==> config.mk <==
export PLATFORM = asap7
export DESIGN_NAME = m_axil_cmd_master
export DESIGN_NICKNAME = d
export VERILOG_FILES = /design/src/rtl/m_axil_cmd_master.sv
export SDC_FILE = /design/constraint.sdc
export NUM_CORES = 1
export LEC_CHECK = 0
export ABC_AREA = 1
export BUFFER_PORTS_ARGS = -buffer_cell BUFx3_ASAP7_75t_R
export CAP_MARGIN = 20
export CORE_AREA = 1.2 1.2 14.2 13.1
export CORNER = TC
export DETAILED_ROUTE_END_ITERATION = 10
export DIE_AREA = 0 0 15.4 14.3
export PLACE_DENSITY = 0.81
export SYNTH_ARGS = -nofsm -noshare
export SYNTH_HDL_FRONTEND = slang
export SYNTH_SLANG_ARGS = --single-unit
==> constraint.sdc <==
# times in ps, capacitances in fF
create_clock -name ACLK -period 355 [get_ports ACLK]
set_input_delay 35.5 -clock ACLK [delete_from_list [all_inputs] [get_ports ACLK]]
set_output_delay 35.5 -clock ACLK [all_outputs]
set_load 1 [all_outputs]
==> src/rtl/m_axil_cmd_master.sv <==
// AXI4-Lite master: turns a single-beat command/response stream into AXI-Lite
// read and write transactions, one transaction outstanding at a time.
//
// state     | meaning
// ----------+-------------------------------------------------
// S_IDLE    | ready for a command (CMD_READY high)
// S_WR      | AW and W offered, waiting for both handshakes
// S_WR_RESP | BREADY high, waiting for the write response
// S_RD_ADDR | AR offered, waiting for ARREADY
// S_RD_DATA | RREADY high, waiting for read data
// S_RSP     | response held on RSP_* until RSP_READY
module m_axil_cmd_master #(
    parameter int M_AXI_ADDR_WIDTH = 6,
    parameter int M_AXI_DATA_WIDTH = 32
) (
    input  logic                            ACLK,
    input  logic                            ARESET,
    input  logic                            CMD_VALID,
    output logic                            CMD_READY,
    input  logic                            CMD_WRITE,
    input  logic [M_AXI_ADDR_WIDTH-1:0]     CMD_ADDR,
    input  logic [M_AXI_DATA_WIDTH-1:0]     CMD_WDATA,
    input  logic [M_AXI_DATA_WIDTH/8-1:0]   CMD_WSTRB,
    output logic                            RSP_VALID,
    input  logic                            RSP_READY,
    output logic                            RSP_WRITE,
    output logic [M_AXI_DATA_WIDTH-1:0]     RSP_RDATA,
    output logic [1:0]                      RSP_RESP,
    output logic                            BUSY,
    output logic [M_AXI_ADDR_WIDTH-1:0]     AWADDR,
    output logic                            AWVALID,
    input  logic                            AWREADY,
    output logic [M_AXI_DATA_WIDTH-1:0]     WDATA,
    output logic [M_AXI_DATA_WIDTH/8-1:0]   WSTRB,
    output logic                            WVALID,
    input  logic                            WREADY,
    input  logic [1:0]                      BRESP,
    input  logic                            BVALID,
    output logic                            BREADY,
    output logic [M_AXI_ADDR_WIDTH-1:0]     ARADDR,
    output logic                            ARVALID,
    input  logic                            ARREADY,
    input  logic [M_AXI_DATA_WIDTH-1:0]     RDATA,
    input  logic [1:0]                      RRESP,
    input  logic                            RVALID,
    output logic                            RREADY
);

    typedef enum logic [2:0] {
        S_IDLE, S_WR, S_WR_RESP, S_RD_ADDR, S_RD_DATA, S_RSP
    } state_t;

    state_t                          state_q, state_d;
    logic                            cmd_ready_q, cmd_ready_d;
    logic                            awvalid_q, awvalid_d;
    logic                            wvalid_q, wvalid_d;
    logic                            bready_q, bready_d;
    logic                            arvalid_q, arvalid_d;
    logic                            rready_q, rready_d;
    logic                            rsp_valid_q, rsp_valid_d;
    logic                            rsp_write_q, rsp_write_d;
    logic [M_AXI_ADDR_WIDTH-1:0]     awaddr_q, awaddr_d;
    logic [M_AXI_ADDR_WIDTH-1:0]     araddr_q, araddr_d;
    logic [M_AXI_DATA_WIDTH-1:0]     wdata_q, wdata_d;
    logic [M_AXI_DATA_WIDTH/8-1:0]   wstrb_q, wstrb_d;
    logic [M_AXI_DATA_WIDTH-1:0]     rsp_rdata_q, rsp_rdata_d;
    logic [1:0]                      rsp_resp_q, rsp_resp_d;

    always_ff @(posedge ACLK or negedge ARESET) begin
        if (!ARESET) begin
            state_q     <= S_IDLE;
            cmd_ready_q <= 1'b0;
            awvalid_q   <= 1'b0;
            wvalid_q    <= 1'b0;
            bready_q    <= 1'b0;
            arvalid_q   <= 1'b0;
            rready_q    <= 1'b0;
            rsp_valid_q <= 1'b0;
            rsp_write_q <= 1'b0;
            awaddr_q    <= '0;
            araddr_q    <= '0;
            wdata_q     <= '0;
            wstrb_q     <= '0;
            rsp_rdata_q <= '0;
            rsp_resp_q  <= '0;
        end else begin
            state_q     <= state_d;
            cmd_ready_q <= cmd_ready_d;
            awvalid_q   <= awvalid_d;
            wvalid_q    <= wvalid_d;
            bready_q    <= bready_d;
            arvalid_q   <= arvalid_d;
            rready_q    <= rready_d;
            rsp_valid_q <= rsp_valid_d;
            rsp_write_q <= rsp_write_d;
            awaddr_q    <= awaddr_d;
            araddr_q    <= araddr_d;
            wdata_q     <= wdata_d;
            wstrb_q     <= wstrb_d;
            rsp_rdata_q <= rsp_rdata_d;
            rsp_resp_q  <= rsp_resp_d;
        end
    end

    always_comb begin
        state_d     = state_q;
        awvalid_d   = awvalid_q;
        wvalid_d    = wvalid_q;
        bready_d    = bready_q;
        arvalid_d   = arvalid_q;
        rready_d    = rready_q;
        rsp_valid_d = rsp_valid_q;
        rsp_write_d = rsp_write_q;
        awaddr_d    = awaddr_q;
        araddr_d    = araddr_q;
        wdata_d     = wdata_q;
        wstrb_d     = wstrb_q;
        rsp_rdata_d = rsp_rdata_q;
        rsp_resp_d  = rsp_resp_q;

        case (state_q)
            S_IDLE: begin
                if (CMD_VALID && cmd_ready_q) begin
                    if (CMD_WRITE) begin
                        state_d   = S_WR;
                        awaddr_d  = CMD_ADDR;
                        wdata_d   = CMD_WDATA;
                        wstrb_d   = CMD_WSTRB;
                        awvalid_d = 1'b1;
                        wvalid_d  = 1'b1;
                    end else begin
                        state_d   = S_RD_ADDR;
                        araddr_d  = CMD_ADDR;
                        arvalid_d = 1'b1;
                    end
                end
            end
            S_WR: begin
                // AW and W retire independently; leave once neither is pending
                awvalid_d = awvalid_q && !AWREADY;
                wvalid_d  = wvalid_q && !WREADY;
                if (!awvalid_d && !wvalid_d) begin
                    state_d  = S_WR_RESP;
                    bready_d = 1'b1;
                end
            end
            S_WR_RESP: begin
                if (BVALID) begin
                    state_d     = S_RSP;
                    bready_d    = 1'b0;
                    rsp_valid_d = 1'b1;
                    rsp_write_d = 1'b1;
                    rsp_rdata_d = '0;
                    rsp_resp_d  = BRESP;
                end
            end
            S_RD_ADDR: begin
                if (ARREADY) begin
                    state_d   = S_RD_DATA;
                    arvalid_d = 1'b0;
                    rready_d  = 1'b1;
                end
            end
            S_RD_DATA: begin
                if (RVALID) begin
                    state_d     = S_RSP;
                    rready_d    = 1'b0;
                    rsp_valid_d = 1'b1;
                    rsp_write_d = 1'b0;
                    rsp_rdata_d = RDATA;
                    rsp_resp_d  = RRESP;
                end
            end
            S_RSP: begin
                if (RSP_READY) begin
                    state_d     = S_IDLE;
                    rsp_valid_d = 1'b0;
                end
            end
            default: state_d = S_IDLE;
        endcase

        // registered so a new command is only offered the cycle after the response retires
        cmd_ready_d = (state_d == S_IDLE);
    end

    assign CMD_READY = cmd_ready_q;
    assign BUSY      = (state_q != S_IDLE);
    assign AWVALID   = awvalid_q;
    assign WVALID    = wvalid_q;
    assign BREADY    = bready_q;
    assign ARVALID   = arvalid_q;
    assign RREADY    = rready_q;
    assign RSP_VALID = rsp_valid_q;
    assign RSP_WRITE = rsp_write_q;
    assign RSP_RDATA = rsp_rdata_q;
    assign RSP_RESP  = rsp_resp_q;
    assign AWADDR    = awaddr_q;
    assign ARADDR    = araddr_q;
    assign WDATA     = wdata_q;
    assign WSTRB     = wstrb_q;

endmodule

==> asap7_excerpts/config.mk <==
# From asap7/config.mk (excerpt)
# The design's config.mk overrides what is set with ?=.
export DONT_USE_CELLS          = *x1p*_ASAP7* *xp*_ASAP7*
export DONT_USE_CELLS          += SDF* ICG*
export IO_PLACER_H             ?= M4
export IO_PLACER_V             ?= M5
export PLACE_DENSITY ?= 0.60
export MIN_ROUTING_LAYER       ?= M2
export MIN_CLK_ROUTING_LAYER   ?= M4
export MAX_ROUTING_LAYER       ?= M7
==> asap7_excerpts/tech.lef <==
# From asap7/lef/asap7_tech_1x_201209.lef (excerpt)
LAYER M1
  TYPE ROUTING ;
  DIRECTION VERTICAL ;
  PITCH 0.036 ;
  WIDTH 0.018 ;
END M1
LAYER M2
  TYPE ROUTING ;
  DIRECTION HORIZONTAL ;
  WIDTH 0.018 ;
  PITCH 0.045 0.036 ;
END M2
LAYER M3
  TYPE ROUTING ;
  DIRECTION VERTICAL ;
  PITCH 0.036 ;
  WIDTH 0.018 ;
END M3
LAYER M4
  TYPE ROUTING ;
  DIRECTION HORIZONTAL ;
  PITCH 0.048 ;
  WIDTH 0.024 ;
END M4
LAYER M5
  TYPE ROUTING ;
  DIRECTION VERTICAL ;
  PITCH 0.048 ;
  WIDTH 0.024 ;
END M5
LAYER M6
  TYPE ROUTING ;
  DIRECTION HORIZONTAL ;
  PITCH 0.064 ;
  WIDTH 0.032 ;
END M6
LAYER M7
  TYPE ROUTING ;
  DIRECTION VERTICAL ;
  PITCH 0.064 ;
  WIDTH 0.032 ;
  TYPE ROUTING ;
  DIRECTION VERTICAL ;
END M7
# From asap7/lef/asap7sc7p5t_28_R_1x_220121a.lef (excerpt)
SITE asap7sc7p5t
  CLASS CORE ;
  SIZE 0.054 BY 0.270 ;
END asap7sc7p5t
==> asap7_excerpts/setRC.tcl <==
# From asap7/setRC.tcl (excerpt)
# kohm/um and fF/um, for estimates until the routed wires are extracted.
set_layer_rc -layer M2 -resistance 4.62311E-02 -capacitance 1.84542E-01
set_layer_rc -layer M3 -resistance 3.63251E-02 -capacitance 1.53955E-01
set_layer_rc -layer M4 -resistance 2.03083E-02 -capacitance 1.89434E-01
set_layer_rc -layer M5 -resistance 1.93005E-02 -capacitance 1.71593E-01
set_layer_rc -layer M6 -resistance 1.18619E-02 -capacitance 1.76146E-01
set_layer_rc -layer M7 -resistance 1.25311E-02 -capacitance 1.47030E-01
set_wire_rc -signal -resistance 3.23151E-02 -capacitance 1.73323E-01
set_wire_rc -clock -resistance 5.13971E-02 -capacitance 1.44549E-01
==> asap7_excerpts/cells.lib <==
/* Parts of the Liberty data used for synthesis and timing (excerpt, values as in the source).
   Cells: for some kinds of gate, the type with the most instances after synthesis (run 1). It also
   covers part of the worst setup path after synthesis (run 1). Delay tables are given for some arcs
   of that path. The other tables are samples, cut to their first index points. Units and nominal
   conditions, the same in each file, are given once. Everything else is left out. */
/* asap7/lib/NLDM/asap7sc7p5t_AO_RVT_TT_nldm_211120.lib.gz */
library (asap7sc7p5t_AO_RVT_TT_nldm_211120) {
  delay_model : table_lookup;
  capacitive_load_unit (1,ff);
  leakage_power_unit : "1pW";
  time_unit : "1ps";
  voltage_unit : "1V";
  nom_temperature : 25;
  nom_voltage : 0.7;
  operating_conditions (PVT_0P7V_25C) {
    process : 1;
    temperature : 25;
    voltage : 0.7;
  }
  cell (AO21x1_ASAP7_75t_R) {
    area : 0.08748;
    leakage_power () {
      value : 121.333;
    }
    pin (Y) {
      direction : output;
      function : "(A1 * A2) + (B)";
    }
    pin (A1) {
      direction : input;
      capacitance : 0.556025;
      rise_capacitance : 0.556025;
      fall_capacitance : 0.547479;
    }
    pin (A2) {
      direction : input;
      capacitance : 0.57002;
      rise_capacitance : 0.57002;
      fall_capacitance : 0.56961;
    }
    pin (B) {
      direction : input;
      capacitance : 0.570737;
      rise_capacitance : 0.56451;
      fall_capacitance : 0.570737;
    }
  }
}
/* asap7/lib/NLDM/asap7sc7p5t_INVBUF_RVT_TT_nldm_220122.lib.gz */
library (asap7sc7p5t_INVBUF_RVT_TT_nldm_211120) {
  lu_table_template (delay_template_7x7_x1) {
    variable_1 : input_net_transition;
    variable_2 : total_output_net_capacitance;
  }
  cell (BUFx6f_ASAP7_75t_R) {
    area : 0.1458;
    pin (Y) {
      direction : output;
      function : "A";
      timing () {
        related_pin : "A";
        timing_sense : positive_unate;
        timing_type : combinational;
        cell_fall (delay_template_7x7_x1) {
          index_1 ("5, 10, 20, 40, 80, 160, 320");
          index_2 ("2.88, 5.76, 11.52, 23.04, 46.08, 92.16, 184.32");
          values ( \
            "15.8558, 18.1043, 21.8641, 28.5753, 41.4033, 66.7055, 117.228", \
            "17.6858, 19.9362, 23.7036, 30.4251, 43.2495, 68.5685, 119.083", \
            "21.2604, 23.4789, 27.2467, 33.9522, 46.7578, 72.028, 122.543", \
            "27.2737, 29.6023, 33.501, 40.2615, 53.0502, 78.4474, 128.971", \
            "35.5785, 38.1133, 42.1747, 49.1103, 61.9839, 87.2891, 137.748", \
            "46.8189, 49.6562, 54.0969, 61.3466, 74.2953, 99.6163, 150.213", \
            "62.2754, 65.5446, 70.569, 78.3292, 91.6669, 116.761, 167" \
          );
        }
      }
    }
    pin (A) {
      direction : input;
      capacitance : 1.20287;
      rise_capacitance : 1.20169;
      fall_capacitance : 1.20287;
    }
  }
  cell (INVx1_ASAP7_75t_R) {
    area : 0.04374;
    leakage_power () {
      value : 51.1588;
    }
    pin (Y) {
      direction : output;
      function : "!A";
    }
    pin (A) {
      direction : input;
      capacitance : 0.619928;
      rise_capacitance : 0.619928;
      fall_capacitance : 0.619647;
    }
  }
}
/* asap7/lib/NLDM/asap7sc7p5t_SEQ_RVT_TT_nldm_220123.lib */
library (asap7sc7p5t_SEQ_RVT_TT_nldm_220123) {
  lu_table_template (delay_template_7x7) {
    variable_1 : input_net_transition;
    variable_2 : total_output_net_capacitance;
  }
  power_lut_template (passive_power_template_7x1) {
    variable_1 : input_transition_time;
  }
  cell (DFFASRHQNx1_ASAP7_75t_R) {
    area : 0.37908;
    leakage_power () {
      value : 288.555;
    }
    pin (QN) {
      direction : output;
      function : "IQN";
      timing () {
        related_pin : "CLK";
        timing_sense : non_unate;
        timing_type : rising_edge;
        cell_fall (delay_template_7x7) {
          index_1 ("5, 10, 20, 40, 80, 160, 320");
          index_2 ("0.72, 1.44, 2.88, 5.76, 11.52, 23.04, 46.08");
          values ( \
            "52.3163, 58.133, 67.2161, 80.6453, 102.26, 141.037, 216.121", \
            "54.0278, 59.8579, 68.9454, 82.3745, 103.994, 142.767, 217.848", \
            "57.3852, 63.2169, 72.3062, 85.7377, 107.359, 146.133, 221.215", \
            "63.0432, 68.8819, 77.9739, 91.4094, 113.046, 151.79, 226.828", \
            "71.2421, 77.1001, 86.1947, 99.6339, 121.274, 160.028, 235.072", \
            "82.509, 88.3227, 97.4044, 110.844, 132.466, 171.227, 246.26", \
            "97.6352, 103.419, 112.47, 125.896, 147.549, 186.348, 261.403" \
          );
        }
      }
    }
    pin (CLK) {
      direction : input;
      capacitance : 0.462899;
      rise_capacitance : 0.462899;
      fall_capacitance : 0.461096;
      internal_power () {
        when : "(!D * !RESETN * !SETN * !QN)";
        rise_power (passive_power_template_7x1) {
          index_1 ("5, 10");
          values ( \
            "0.267014, 0.264108" \
          );
        }
      }
    }
    pin (D) {
      direction : input;
      capacitance : 0.561679;
      rise_capacitance : 0.561679;
      fall_capacitance : 0.558755;
    }
    pin (RESETN) {
      direction : input;
      capacitance : 0.73979;
      rise_capacitance : 0.73979;
      fall_capacitance : 0.737324;
    }
    pin (SETN) {
      direction : input;
      capacitance : 1.07945;
      rise_capacitance : 1.07724;
      fall_capacitance : 1.07945;
    }
    ff (IQN,IQNN) {
      clear : "!SETN";
      clocked_on : "CLK";
      next_state : "!D";
      preset : "!RESETN";
    }
  }
}
/* asap7/lib/NLDM/asap7sc7p5t_SIMPLE_RVT_TT_nldm_211120.lib.gz */
library (asap7sc7p5t_SIMPLE_RVT_TT_nldm_211120) {
  lu_table_template (delay_template_7x7_x1) {
    variable_1 : input_net_transition;
    variable_2 : total_output_net_capacitance;
  }
  cell (AND2x4_ASAP7_75t_R) {
    area : 0.1458;
    pin (Y) {
      direction : output;
      function : "(A * B)";
      timing () {
        related_pin : "B";
        timing_sense : positive_unate;
        timing_type : combinational;
        cell_rise (delay_template_7x7_x1) {
          index_1 ("5, 10, 20, 40, 80, 160, 320");
          index_2 ("2.88, 5.76, 11.52, 23.04, 46.08, 92.16, 184.32");
          values ( \
            "18.6756, 22.2682, 28.5449, 40.2857, 63.2685, 109.031, 200.424", \
            "20.1789, 23.7591, 30.0405, 41.7883, 64.7817, 110.548, 201.936", \
            "23.3771, 26.9482, 33.2286, 44.9868, 67.9941, 113.772, 205.17", \
            "28.2726, 31.9331, 38.3142, 50.109, 73.11, 118.879, 210.289", \
            "34.775, 38.4717, 44.768, 56.6828, 79.77, 125.643, 216.998", \
            "43.2358, 47.1337, 53.5716, 65.3114, 88.4222, 134.665, 225.958", \
            "53.4335, 57.8262, 64.5998, 76.3532, 99.2799, 145.099, 236.736" \
          );
        }
      }
    }
    pin (A) {
      direction : input;
      capacitance : 1.02282;
      rise_capacitance : 1.02282;
      fall_capacitance : 1.00014;
    }
    pin (B) {
      direction : input;
      capacitance : 0.986417;
      rise_capacitance : 0.98545;
      fall_capacitance : 0.986417;
    }
  }
}
* Word-level counts from Yosys, hierarchy flattened *
Index checks and enable logic that the tools add are counted.

cells by class
  eq/ne operators = 13
  muxes and demuxes = 33
  bitwise gates (word level) = 1
  reduce and logical (&&, ||, !) cells = 25

operators by type and width
  operator              number
  $mux W32              2
  $pmux W32 S2          1
  $mux W3               6
  $pmux W3 S6           1
  $reduce_and A3 Y1     6
  $ne A2 B2 Y1 const B  8
  $mux W1               12
  $pmux W1 S2           6
  $reduce_bool A2 Y1    5
  $reduce_and A4 Y1     2
  $eq A3 B2 Y1 const B  2
  $eq A3 B3 Y1 const B  2
  $logic_not A3 Y1      2
  $mux W2               3
  $reduce_bool A3 Y1    2
  $logic_and A1 B1 Y1   4
  $logic_not A1 Y1      4
  $pmux W2 S2           1
  $eq A3 B1 Y1 const B  1
  $pmux W1 S3           1
  $not A1 Y1            1

storage, ports and cells
  bits in registers = 93
  input bits = 88
  output and inout port bits = 91

* Logic depth before layout (Yosys ltp) *
Gate-level depths: netlist (run 1).

  word-level depth = 7
  depth in mapped cells = 10

* Worst setup path before layout (run 1) *
No wires, ideal clock.

  path kind = register -> register
  from = reg state_q[1]
  to = reg rsp_rdata_q[10] (netlist: RSP_RDATA[10])
  data arrival time = 250.2 ps
  required time = 333.9 ps
  setup slack = 83.6 ps
  stages on the path, launching flop included = 10
  clock period less this slack = 271.4 ps
  cell sequence = DFFASRHQNx1 > BUFx6f > NAND2x2 > NOR2x2 > INVx4 > AND2x4 > BUFx12f > BUFx3 > OAI21x1 > NAND2x2

between the ends
  word-level cells in the longest chain between the ends = 3

RTL lines
  what                                                                 line  RTL
  start: declaration                                                   53    state_t state_q, state_d;
  start signal: assignment                                             87    state_q <= state_d;
  $eq A3 B3 Y1 or $eq A3 B2 Y1 (tied branches)                         121   case (state_q)
  $ne A2 B2 Y1 (no source line) or $reduce_bool A2 Y1 (tied branches)  n/a
  $reduce_and A3 Y1 (no source line)                                   n/a
  end signal: assignment                                               100   rsp_rdata_q <= rsp_rdata_d;
  end: declaration                                                     66    logic [M_AXI_DATA_WIDTH-1:0] rsp_rdata_q, rsp_rdata_d;

Parallel ways exist; a longest one is shown, timed or not.
A chain may end at the register's enable or synchronous reset.

* Worst setup path after layout (run 1) *
  from = reg state_q[1]
  to = reg rsp_rdata_q[15] (netlist: RSP_RDATA[15])

The elaborated chain is that of the path after synthesis.

* The excerpt's cells in the synthesized netlist (run 1) *
instances and area
  library cell                   number  area (sq um)
  INVx1                          98      4.287
  DFFASRHQNx1                    93      35.254
  AO21x1                         51      4.461
  BUFx6f                         5       0.729
  AND2x4                         2       0.292
  types not in the excerpt (22)  265     34.700
  all cells                      514     79.723

* Cell delays on the worst setup path before layout (run 1) *
No wires, ideal clock.

start of the path
  path kind = register -> register
  clock arrival at the launching flip-flop = 0.0 ps

arcs
  library cell  timing arc  edge in and out  input slew (ps)  load (fF)  arc delay (ps)
  DFFASRHQNx1   CLK -> QN   rise -> fall     0.0              1.20       54.5
  BUFx6f        A -> Y      fall -> fall     25.6             8.16       26.8
  NAND2x2       A -> Y      fall -> rise     14.3             5.27       21.5
  NOR2x2        B -> Y      rise -> fall     30.5             7.11       25.6
  INVx4         A -> Y      fall -> rise     31.5             3.94       15.0
  AND2x4        B -> Y      rise -> rise     16.9             2.34       21.7
  BUFx12f       A -> Y      rise -> rise     11.4             14.58      21.2
  BUFx3         A -> Y      rise -> rise     16.5             11.12      33.1
  OAI21x1       A1 -> Y     rise -> fall     36.5             1.85       17.0
  NAND2x2       A -> Y      fall -> rise     20.1             0.56       13.8

at the end point
  data arrival time = 250.2 ps
  required time = 333.9 ps
  setup slack = 83.6 ps

==> impl_results.md, run 1 <==
- Worst path most repeated cell: NAND2x2
- Worst setup margin: 12.0 ps
- Final Non-Filler Cells: 922
- TritonRoute pass-1 iters: 2
- R2R cell count: 7
- DR iter-0 viols: 138
- Leak: 80.2 nW
- Die Span X: 15.4 microns
- Most frequent cells in the layout: BUFx3 (188), INVx1 (98), DFFASRHQNx1 (93), TIEHIx1 (93), BUFx2 (54)
- WP data required: 416 ps
- WP buf/inv: 2
- Worst EP arrival: 404 ps
- Slowest stage cell, crit path: DFFASRHQNx1
- DR WL M4: 173 microns
- WL per Instance: 1.88 microns
- Core area: 150 sq um
- Worst Setup SP: state_q[1]
- Clk buf depth: 2
- Final Slew Violations: 0
- Avg Cell Area, Syn: 0.155 sq um
- Status: finished, final reports clean
- Area Growth Syn to Fin: 31.9%
- Post-CTS Hold Buffers: 53
- Placed inst area: 99.2 sq um
- Max Fclk: 2920 MHz
- Vias in the first global route: 5649
- CTS tree: done
- Clock buffer count from CTS: 9
- Grt ovf: 0
- Mapped Cells: 514
- Clk Latency, worst-skew pair: 67 ps
- Num rows: 43
- Max incr delay on CP: 100 ps
- DP Wirelength: 1.27 mm
- R2R Setup Slk: 12 ps
- DRC Markers: 0
- Clock transition at path regs: 30 ps
- Ant diodes: 0
- Vias: 5772
- #FFs+latches synth: 93
- WL M2: 565 microns
- Most common cell after layout, fill and taps aside: BUFx3
- Tmin final: 343 ps
- Cell area after synthesis: 79.7 sq um
- Slew headroom: 0.472
- RSZ-0062 raised after global routing: false
- Fin Setup TNS: 0 ps
- H-tree Lvls: 3
- CP Capture Type: flop
- First-pass GRT wire length: 2.80 mm
- Hold Path Class: in2reg
- Via density: 6.26
- Pwr/cell area: 15900 mW/mm^2
- M3 wire length: 869 microns
- Post-Place Setup Slack: 26.2 ps
- Max IR drop VDD: 7.16 mV
- Port buffer count: 178
- Die Ht: 14.3 microns
- Die area: 220 sq um
- CP Depth: 7
- Kind of critical path: reg2reg
- Share of cells above drive strength 1: 0.437
- Async S/R FF share, synth: 1.00
- Fin crit share: 0.966
- I/O Pins: 179
- Final nets: 919
- CTS-repair resized insts: 0
- Largest net degree at the start of global routing: 60
- GP Congestion: 0.563
- Initial Util: 0.532
- Seq/Total Area, Yosys: 0.442
- RR Startpoint: state_q[1]
- CTS Sinks: 93
- Final hold violations: 0
- # Max-Cap Violations: 0
- Worst flop-to-flop path endpoint: RSP_RDATA[15]
- Dominant synthesized flop cell: DFFASRHQNx1
- Worst slew pin tran: 169 ps
- Post-synth cell types: 27
- Endpoints failing setup: 0
- Final Skew: 4.87 ps
- Crit path capture: RSP_RDATA[15]
- Post-route cell area: 105 sq um
- Drt total wl: 1.73 mm
- Crit path max-delay family: simple AND/OR/NAND/NOR gates
- Placed cells: 852
- Crit-path cells: NAND2x2, NOR2x2, INVx4, AND2x4, INVx11, NAND3x2, NAND2x2
- GRT Resource Usage Total: 0.0970
- Post-route ant nets: 0
- Fillers: 713
- YS warnings: 1
- CP Max Fanout: 35
- Startpoint Class: flop
- Root buffer cell: BUFx4
- Postcts setup bufs: 0
## per-stage QoR
step / hold slack (ps) / utilization / power [mW]
2_1_floorplan: 14.3 / - / 1.24
5_1_grt: 2.52 / 0.702 / 1.73
6_report: 6.25 / 0.702 / 1.67
4_1_cts: 0.718 / 0.701 / 1.68
3_5_place_dp: 52.4 / 0.662 / 1.49
3_3_place_gp: 52.1 / 0.662 / 1.47
## how the worst min path moves through the flow
stage                 from            end  slack, ps  depth (start not counted)
4_1_cts        CMD_ADDR[5]      ARADDR[5]        0.7                          3
3_3_place_gp        ARESET  RSP_RDATA[31]         52                          1
5_1_grt          RDATA[25]  RSP_RDATA[25]          3                          4
6_report          BRESP[1]    RSP_RESP[1]          6                          5
2_1_floorplan       ARESET      ARADDR[0]         14                          0
3_5_place_dp        ARESET  RSP_RDATA[29]         52                          1
## metal layers
| metal | vias to the layer above | part of all wire | global-route usage |
|---|---|---|---|
| M7 | - | 0 | 0 |
| M6 | 2 | 0 | 0 |
| M5 | 2 | 0.072 | 0.0487 |
| M4 | 139 | 0.10 | 0.0284 |
| M3 | 440 | 0.50 | 0.198 |
| M2 | 3077 | 0.33 | 0.200 |
| M1 | 2112 | - | - |
## cell families (layout without fill, tap and decap cells)
kind of cell / after synthesis / after routing / synth area share
flops: 93 / 93 / 0.442
simple gates: 190 / 190 / 0.324
compound gates: 96 / 96 / 0.122
other cells: 1 / 93 / 0.000549
buf+inv: 134 / 364 / 0.111
## state kept, by name, indices dropped and copies added, names as in the netlist, 2 cells and up
| register | cells |
|---|---|
| ARADDR | 6 |
| WSTRB | 4 |
| WDATA | 32 |
| RSP_RDATA | 32 |
| RSP_RESP | 2 |
| state_q | 3 |
| AWADDR | 6 |
## report_power, final
group	switching, mW	internal (mW)	total [mW]
Clock	0.113	0.0757	0.189
Sequential	0.0600	0.481	0.541
Combinational	0.535	0.407	0.942
Total	0.708	0.963	1.67
## worst reg2reg max path: cells and delay by family, from the launching register on
family,cells,stage delay [ps]
buf+inv,2,56
flops,1,100
simple gates,5,182
## synthesized netlist by cell type, types with 2 or more instances
cell type,number,share of area
AND2x2,32,0.035
AND2x4,2,0.0037
AND3x1,42,0.046
AO21x1,51,0.056
AOI21x1,2,0.0029
BUFx12f,7,0.023
BUFx2,17,0.016
BUFx4f,3,0.0044
BUFx6f,5,0.0091
DFFASRHQNx1,93,0.44
INVx1,98,0.054
NAND2x1,15,0.016
NAND2x2,31,0.057
NAND3x1,9,0.018
NAND3x2,30,0.11
NOR2x1,21,0.023
NOR2x2,3,0.0055
NOR3x1,4,0.0080
OAI21x1,40,0.059
OAI22x1,2,0.0037
## layout make-up
class	count	area, sq um	area share
Multi-Input combinational cell	286	35.6	0.338
Sequential cell	93	35.3	0.335
Timing Repair Buffer	247	21.1	0.201
Inverter	101	4.62	0.0440
Tie cell	93	4.07	0.0387
Tap cell	86	2.51	0.0239
Clock buffer	11	1.30	0.0123
Clock inverter	5	0.700	0.00666
(Power assumes the default switching activity.)
==> run 2: changes to the inputs <==
--- a/config.mk
+++ b/config.mk
@@ -8,11 +8,10 @@
 export ABC_AREA = 1
 export BUFFER_PORTS_ARGS = -buffer_cell BUFx3_ASAP7_75t_R
 export CAP_MARGIN = 20
-export CORE_AREA = 1.2 1.2 14.2 13.1
+export CORE_AREA = 1.2 1.2 16.2 14.9
 export CORNER = TC
 export DETAILED_ROUTE_END_ITERATION = 10
-export DIE_AREA = 0 0 15.4 14.3
-export PLACE_DENSITY = 0.81
+export DIE_AREA = 0 0 17.4 16.1
 export SYNTH_ARGS = -nofsm -noshare
 export SYNTH_HDL_FRONTEND = slang
 export SYNTH_SLANG_ARGS = --single-unit
==> run 2 against run 1 <==
Compared with the run above: largest cell class unchanged; critical path depth unchanged; die area up 27%; via count down 3.9%; cell count up 1.6%; utilization down 18 points; sequential cell count unchanged; global-route usage down 1.9 points; register-to-register slack better by 4 ps.
==> impl_results.md, run 2 (synthesized netlist as in run 1, its figures left out) <==
- Status: finished, final reports clean
- Placed cells: 867 (+1.8%)
- Final Slew Violations: 0 (unchanged)
- Vias: 5546 (-3.9%)
- TritonRoute pass-1 iters: 4 (+2)
- Die Ht: 16.1 microns (+13%)
- RSZ-0062 raised after global routing: false
- Max Fclk: 2950 MHz (+1.2%)
- Most frequent cells in the layout: BUFx3 (188), INVx1 (98), DFFASRHQNx1 (93), TIEHIx1 (93), BUFx2 (55)
- Final hold violations: 0 (unchanged)
- Slowest stage cell, crit path: DFFASRHQNx1
- WP buf/inv: 3 (+1)
- Fillers: 1078 (+51%)
- Sw frac: 0.427 (+0.00328)
- Port buffer count: 178 (unchanged)
- Worst slew pin tran: 158 ps (-11.3 ps)
- DRC Markers: 0 (unchanged)
- Clk pwr share: 0.104 (-0.009)
- Ant diodes: 0 (unchanged)
- Hold Path Class: in2reg
- Pwr/cell area: 15700 mW/mm^2 (-1.4%)
- Grt ovf: 0 (unchanged)
- I/O Pins: 179 (unchanged)
- Die Span X: 17.4 microns (+13%)
- Hold WS: 5.86 ps (-0.392 ps)
- Footprint of the multi-input gates: 35.6 sq um (unchanged)
- H-tree Lvls: 3 (unchanged)
- Grt M4 use: 0.0253 (-0.00317)
- Largest net degree at the start of global routing: 52 (-13%)
- GRT Resource Usage Total: 0.0779 (-0.0192)
- CP Capture Type: flop
- Most common cell after layout, fill and taps aside: BUFx3
- Int Pwr: 0.948 mW (-1.6%)
- WP data required: 415 ps (about the same)
- Clock transition at path regs: 29 ps (about the same)
- Via density: 5.92 (-5.5%)
- Crit-path cells: BUFx3, INVx2, NAND3x1, AND2x4, INVx11, NAND3x2, NAND2x2
- Clock buffer count from CTS: 9 (unchanged)
- Share of cells above drive strength 1: 0.437 (+0.000673)
- GR Util M3: 0.160 (-0.0382)
- Num rows: 50 (+16%)
- Final Non-Filler Cells: 937 (+1.6%)
- GP Congestion: 0.545 (-3.2%)
- Clk buf depth: 2 (unchanged)
- Max IR drop VDD: 5.59 mV (-22%)
- DP Wirelength: 1.31 mm (+3.2%)
- CTS tree: done
- Final nets: 921 (+0.22%)
- CTS-repair resized insts: 0 (unchanged)
- Postcts setup bufs: 0 (unchanged)
- Die area: 280 sq um (+27%)
- Kind of critical path: reg2reg
- Vias in the first global route: 5585 (-1.1%)
- Final core utilization: 0.522 (-0.179)
- Fin Setup TNS: 0 ps (unchanged)
- WL per Instance: 1.87 microns (-0.69%)
- Endpoints failing setup: 0 (unchanged)
- Worst EP arrival: 399 ps (-5 ps)
- First-pass GRT wire length: 2.81 mm (+0.18%)
- Reg power frac: 0.324 (about the same)
- Drt total wl: 1.75 mm (+0.92%)
- Crit path max-delay family: simple AND/OR/NAND/NOR gates
- Area Growth Syn to Fin: 32.3%
- Final Skew: 4.80 ps (-0.0713 ps)
- # Max-Cap Violations: 0 (unchanged)
- Leak: 80.1 nW (-0.16%)
- Power share of the combinational group: 0.573 (+0.009)
- DR iter-0 viols: 73 (-47%)
- Clk Latency, worst-skew pair: 66 ps (about the same)
- Slew headroom: 0.507 (+0.0353)
- Switching power: 0.706 mW (-0.30%)
- CP Max Fanout: 35 (unchanged)
- M2 Use GR: 0.161 (-0.0395)
- Core area: 202 sq um (+35%)
- Tmin final: 339 ps (-4.01 ps)
- Post-route ant nets: 0 (unchanged)
- Root buffer cell: BUFx4
- GR peak layer: M2
- Startpoint Class: flop
- Register area: 35.3 sq um (unchanged)
- Initial Util: 0.395 (-0.137)
- CTS Sinks: 93 (unchanged)
- Max incr delay on CP: 71 ps (-28 ps)
- Fin crit share: 0.955 (-0.0113)
-- run 2: cell types whose count changed in the layout (fill, tap and decap cells not counted) --
cell,delta
BUFx10,-1
BUFx2,+1
BUFx6f,+1
BUFx8,-1
INVx4,+1
-- run 2: metrics by stage --
step / setup slack [ps] / cell area (sq um) / power, mW
finish: 16.0 / 105 / 1.65
global route: 16.0 / 105 / 1.73
CTS: 34.9 / 105 / 1.67
detailed placement: 41.0 / 99.7 / 1.50
global placement: 45.8 / 99.7 / 1.49
floorplan: 83.6 / 83.7 / 1.24
-- run 2: power by group through the flow --
stage / Clock, mW / Sequential [mW] / Combinational (mW)
detailed placement: 0 / 0.546 / 0.949
global route: 0.183 / 0.543 / 1.00
finish: 0.171 / 0.535 / 0.947
global placement: 0 / 0.545 / 0.943
CTS: 0.174 / 0.536 / 0.963
floorplan: 0 / 0.536 / 0.708
-- run 2: layer usage --
metal  vias up  routed length, microns
M7           -                       0
M6           0                       0
M5           0                     125
M4         133                     138
M3         333                     883
M2        2968                     601
M1        2112                       -
-- run 2: worst paths after layout --
path	from	endpoint	slack, ps	depth (start not counted)
min in group asynchronous	ARESET	WDATA[23]	8	3
max	state_q[1]	RSP_RDATA[14]	16	7
min	BRESP[1]	RSP_RESP[1]	6	5
min reg2reg	RSP_WRITE	RSP_WRITE	57	1
max reg2reg	state_q[1]	RSP_RDATA[14]	16	7
max in group asynchronous	ARESET	WDATA[9]	220	4
-- run 2: worst reg2reg max path, stage by stage (launching register included) --
cell and delay, ps:
DFFASRHQNx1 71, BUFx3 33, INVx2 14, NAND3x1 29, AND2x4 55, INVx11 45
NAND3x2 76, NAND2x2 11
-- run 2: layout make-up --
type	count	area share
repair buffers	249	0.202
clock inverters	6	0.00747
tie cells	93	0.0386
inverters	101	0.0438
well taps	100	0.0277
clock buffers	9	0.00871
flip-flops and latches	93	0.334
multi-input cells	286	0.337
-- run 2: repair_timing --
item | CTS | global route
hold buffers | 54 | 1
setup endpoints to repair | 0 | 0
endpoints found under the hold margin | 96 | 1
